$ cat config.mk
export PLATFORM = ihp-sg13g2
export DESIGN_NAME = fb_rect_writer
export DESIGN_NICKNAME = d
export VERILOG_FILES = /design/src/rtl/fb_rect_writer.sv
export SDC_FILE = /design/constraint.sdc
export NUM_CORES = 1
export LEC_CHECK = 0
export BUFFER_PORTS_ARGS = -buffer_cell sg13g2_buf_2
export CORE_MARGIN = 17
export CORE_UTILIZATION = 25
export DETAILED_ROUTE_END_ITERATION = 16
export GPL_TIMING_DRIVEN = 0
export PLACE_DENSITY = 0.46
export SYNTH_ARGS = -nofsm -noshare
export SYNTH_HDL_FRONTEND = slang
export SYNTH_SLANG_ARGS = --single-unit
$ cat constraint.sdc
create_clock -name clk -period 8 [get_ports clk]
set_clock_uncertainty 0.15 [all_clocks]
set_input_delay 2.4 -clock clk [delete_from_list [all_inputs] [get_ports clk]]
set_output_delay 2.4 -clock clk [all_outputs]
set_load 0.03 [all_outputs]
$ cat src/rtl/fb_rect_writer.sv
// Rectangle-fill write engine for the 640x480 RGB444 framebuffer.
// Clips each command to the visible area and emits one pixel write per granted cycle, in raster order.
module fb_rect_writer #(
    parameter int unsigned H_RES  = 640,
    parameter int unsigned V_RES  = 480,
    parameter int unsigned ADDR_W = 19,
    parameter int unsigned DATA_W = 12
) (
    input  logic              clk,
    input  logic              rst,
    input  logic              cmd_valid,
    output logic              cmd_ready,
    input  logic [9:0]        cmd_x,
    input  logic [9:0]        cmd_y,
    input  logic [9:0]        cmd_w,
    input  logic [9:0]        cmd_h,
    input  logic [DATA_W-1:0] cmd_color,
    input  logic              wr_ready,
    output logic              we,
    output logic [ADDR_W-1:0] wr_addr,
    output logic [DATA_W-1:0] wr_data,
    output logic              busy,
    output logic              done
);

    localparam int unsigned CW = 10;
    localparam int unsigned EW = CW + 1;

    typedef enum logic [1:0] {IDLE, CLIP, WRITE, DONE} state_t;

    state_t            state;
    logic [CW-1:0]     lx, ly, lw, lh;
    logic [DATA_W-1:0] color;
    logic [EW-1:0]     x_end, y_end;
    logic [CW-1:0]     cur_x, cur_y;
    logic [ADDR_W-1:0] row_base;

    // Clip arithmetic at 11 bits so x+w / y+h never wrap
    logic [EW-1:0]     sum_x, sum_y, x_end_c, y_end_c, next_x_c, next_y_c;
    logic              empty_c, row_last_c, last_c;
    logic [ADDR_W-1:0] base_c;

    assign sum_x      = EW'(lx) + EW'(lw);
    assign sum_y      = EW'(ly) + EW'(lh);
    assign x_end_c    = (sum_x > EW'(H_RES)) ? EW'(H_RES) : sum_x;
    assign y_end_c    = (sum_y > EW'(V_RES)) ? EW'(V_RES) : sum_y;
    assign empty_c    = (EW'(lx) >= EW'(H_RES)) || (EW'(ly) >= EW'(V_RES))
                        || (lw == '0) || (lh == '0);
    assign base_c     = ADDR_W'(ly) * ADDR_W'(H_RES);
    assign next_x_c   = EW'(cur_x) + EW'(1);
    assign next_y_c   = EW'(cur_y) + EW'(1);
    assign row_last_c = (next_x_c >= x_end);
    assign last_c     = row_last_c && (next_y_c >= y_end);

    assign cmd_ready = (state == IDLE);
    assign busy      = (state != IDLE);

    always_ff @(posedge clk or posedge rst) begin
        if (rst) begin
            state    <= IDLE;
            we       <= 1'b0;
            wr_addr  <= '0;
            wr_data  <= '0;
            done     <= 1'b0;
            lx       <= '0;
            ly       <= '0;
            lw       <= '0;
            lh       <= '0;
            color    <= '0;
            x_end    <= '0;
            y_end    <= '0;
            cur_x    <= '0;
            cur_y    <= '0;
            row_base <= '0;
        end else begin
            case (state)
                IDLE: begin
                    done <= 1'b0;
                    if (cmd_valid) begin
                        lx    <= cmd_x;
                        ly    <= cmd_y;
                        lw    <= cmd_w;
                        lh    <= cmd_h;
                        color <= cmd_color;
                        state <= CLIP;
                    end
                end
                CLIP: begin
                    if (empty_c) begin
                        done  <= 1'b1;
                        state <= DONE;
                    end else begin
                        x_end    <= x_end_c;
                        y_end    <= y_end_c;
                        cur_x    <= lx;
                        cur_y    <= ly;
                        row_base <= base_c;
                        we       <= 1'b1;
                        wr_addr  <= base_c + ADDR_W'(lx);
                        wr_data  <= color;
                        state    <= WRITE;
                    end
                end
                WRITE: begin
                    // Outputs only move on a granted cycle, so a stall holds them
                    if (wr_ready) begin
                        if (last_c) begin
                            we    <= 1'b0;
                            done  <= 1'b1;
                            state <= DONE;
                        end else if (row_last_c) begin
                            cur_x    <= lx;
                            cur_y    <= cur_y + CW'(1);
                            row_base <= row_base + ADDR_W'(H_RES);
                            wr_addr  <= row_base + ADDR_W'(H_RES) + ADDR_W'(lx);
                        end else begin
                            cur_x   <= cur_x + CW'(1);
                            wr_addr <= wr_addr + ADDR_W'(1);
                        end
                    end
                end
                DONE: begin
                    done  <= 1'b0;
                    state <= IDLE;
                end
                default: state <= IDLE;
            endcase
        end
    end

endmodule

==> flow_metrics.tcl <==
set metrics [dict create \
    clock_tree.buffer_depth 3 \
    report.final.setup_viol 0 \
    fanout_violations 1 \
    place.port_buffers 89 \
    dr_wl_metal3_microns 22800 \
    synth.top_cells.by_area "dfrbpq_1, mux2_1, o21ai_1" \
    startpoint_type "input port" \
    drtPass1Iterations 4 \
    top_level_ports 91 \
    postRouteWirelength_microns 47900 \
    cts_tree "built" \
    wl_per_cell_microns 33.1 \
    layout_worst_path_cycle_share 0.454 \
    place_congestion 0.457 \
    clkTransAtPathRegs_ns 0.03 \
    synth.lib_cells_used.distinct 36 \
    nFillCells 4848 \
    max_slew.worst_pin.slew_ns 0.402 \
    grt_remaining_overflow 0 \
    drive_gt1_frac 0.140 \
    post_synth_instance_area_sq_um 17800 \
    synth_area_per_cell_sq_um 14.7 \
    r2r_setup_slack_ns 5.03 \
    synth.yosys.seq_area_share 0.380 \
    netlist.area_leader.share 0.380 \
    postCtsHoldBufs 0 \
    synth.net_count 1268 \
    timing_hold_violations_final 0 \
    timing.hold.ws_ns 0.145 \
    root_buffer "buf_8" \
    place_area_sq_um 19200 \
    post-route-min-period_ns 3.63 \
    grt_total_usage 0.0697 \
    insertedDiodeCount 0 \
    grt_pass1_vias 9486 \
    die_outline_width_microns 301 \
    grt_max_degree 17 \
    route.vias.total 9301 \
    syn_inst 1212 \
    die-area_sq_um 90400 \
    grt_antenna_before_repair 0 \
    placement_row_count 70 \
    criticalPathCategory "input port to flop" \
    post-synth-top-area-cell "dfrbpq_1" \
    max_cap_viol_count 0 \
    detailroute.wirelength.metal4_microns 1220 \
    flow.area_growth_from_synthesis_pct 16.8 \
    post-synth-top-count-cell "dfrbpq_1" \
    max_clock_freq_ghz 0.275 \
    htree_levels 5 \
    failed_checks "fanout limit" \
    status "finished with violations" \
    ys_seq_elements 138 \
    critical_path_peak_fanout 8 \
    detailedPlacementHpwl_microns 38200 \
    synth_top_flop_cell "dfrbpq_1" \
    antenna_left 0 \
    synth.top_cells.by_count "dfrbpq_1, o21ai_1, nand2_1" \
    insertion_delay_ns 0.38 \
    drt-vias-per-instance 6.43 \
    post-route-drc-count 0 \
    unrepaired_setup_endpoints_after_global_routing "false" \
    ys_warn_count 1 \
    die_y_microns 301 \
    number_of_cells_upsized_or_downsized_after_cts 0 \
    detailedRoute.firstIterationViolations 541 \
    required_time_at_the_worst_slack_endpoint_ns 8.10 \
    grt_pass1_wl_microns 71000 \
    worstSetupEndpointType "flop" \
    tap-cell-count 0 \
    cts-buffers-inserted 49 \
    cts.sinks 138 \
    layout.core_utilization 0.295 \
    initial_utilization 0.253 \
    critPathArrivalTime_ns 3.73 \
    slew-limit-headroom 0.840 \
    hold_class "flop to flop" \
    setup_buffers_after_cts 0 \
    drv_slew 0 \
    design_area_sq_um 20800 \
    coreArea_sq_um 70400 \
    fin_nets 1494 \
    metal2_length_microns 23800 \
    setup-tns-final_ns 0 \
]
-- registers in the layout (all words and copies together), names as in the netlist, 2 cells and up --
signal and count:
state 2, cur_y 10, y_end 9, wr_addr 19, wr_data 12, color 12, cur_x 10, lh 10
x_end 10, lw 10, lx 10, ly 10, row_base 12
-- routing by layer --
layer / track usage / vias to the layer above / part of all wire
Metal1: - / 4748 / -
Metal2: 0.163 / 4368 / 0.50
Metal4: 0.000471 / 7 / 0.025
Metal3: 0.119 / 178 / 0.48
Metal5: 0 / - / 0.0013
-- cells in the final DEF, fill, tap and decap left out, types with 2 or more instances in the layout --
| cell type | count |
|---|---|
| xnor2_1 | 54 |
| dfrbpq_1 | 138 |
| and3_1 | 11 |
| nor4_1 | 8 |
| inv_1 | 67 |
| nor3_2 | 5 |
| o21ai_1 | 113 |
| buf_1 | 159 |
| nand2_2 | 2 |
| or3_1 | 8 |
| nand2_1 | 107 |
| nor3_1 | 26 |
| nand4_1 | 19 |
| a21oi_2 | 3 |
| or2_1 | 15 |
| a22oi_1 | 43 |
| nand3b_1 | 12 |
| nor2b_1 | 16 |
| mux2_1 | 84 |
| a21oi_1 | 93 |
| and3_2 | 2 |
| nor2_2 | 2 |
| nand2b_1 | 21 |
| a21o_1 | 45 |
| and2_1 | 29 |
| xor2_1 | 19 |
| and4_1 | 5 |
| buf_4 | 16 |
| nor4_2 | 2 |
| nor2_1 | 93 |
| a221oi_1 | 20 |
| buf_2 | 114 |
| buf_8 | 39 |
| nand3_1 | 38 |
| buf_16 | 16 |
-- kinds of logic after synthesis --
kind of cell | share of synthesized area
flops | 0.380
compound gates | 0.182
simple gates | 0.210
buf+inv | 0.0815
xor+xnor | 0.0596
mux | 0.0858
-- final timing paths --
path | endpoint | depth (start not counted) | start
setup / recovery | row_base[12] | 9 | wr_ready
hold / removal | cur_y[9] | 1 | cur_y[9]
setup reg to reg | row_base[8] | 18 | cur_x[0]
hold reg to reg | cur_y[9] | 1 | cur_y[9]
max in group asynchronous | lw[8] | 6 | rst
min in group asynchronous | wr_data[6] | 4 | rst
-- worst max-delay path, stage by stage --
cell and delay (ns):
buf_1 0.13, a21oi_2 0.21, nor3_2 0.11, buf_4 0.12, buf_1 0.22, buf_8 0.14
buf_1 0.19, nand3_1 0.12, a22oi_1 0.09
-- layout make-up --
type	count	area (sq um)	area share
Clock inverter	10	54.4	0.00262
Buffer	120	1130	0.0544
Multi-Input combinational cell	896	9560	0.461
Clock buffer	49	1500	0.0725
Inverter	58	318	0.0153
Sequential cell	138	6760	0.326
Timing Repair Buffer	175	1430	0.0690
-- stage by stage --
stage                     worst slack [ns]  instances
after floorplan                       2.89       1212
after global placement                1.53       1301
after detailed placement              4.01       1387
after CTS                             4.39       1446
after global routing                  4.30       1446
final                                 4.37       1446
Power is left out: the tool's default activity adds up to more than one toggle a clock period on the data nets, which glitch-free logic cannot reach.
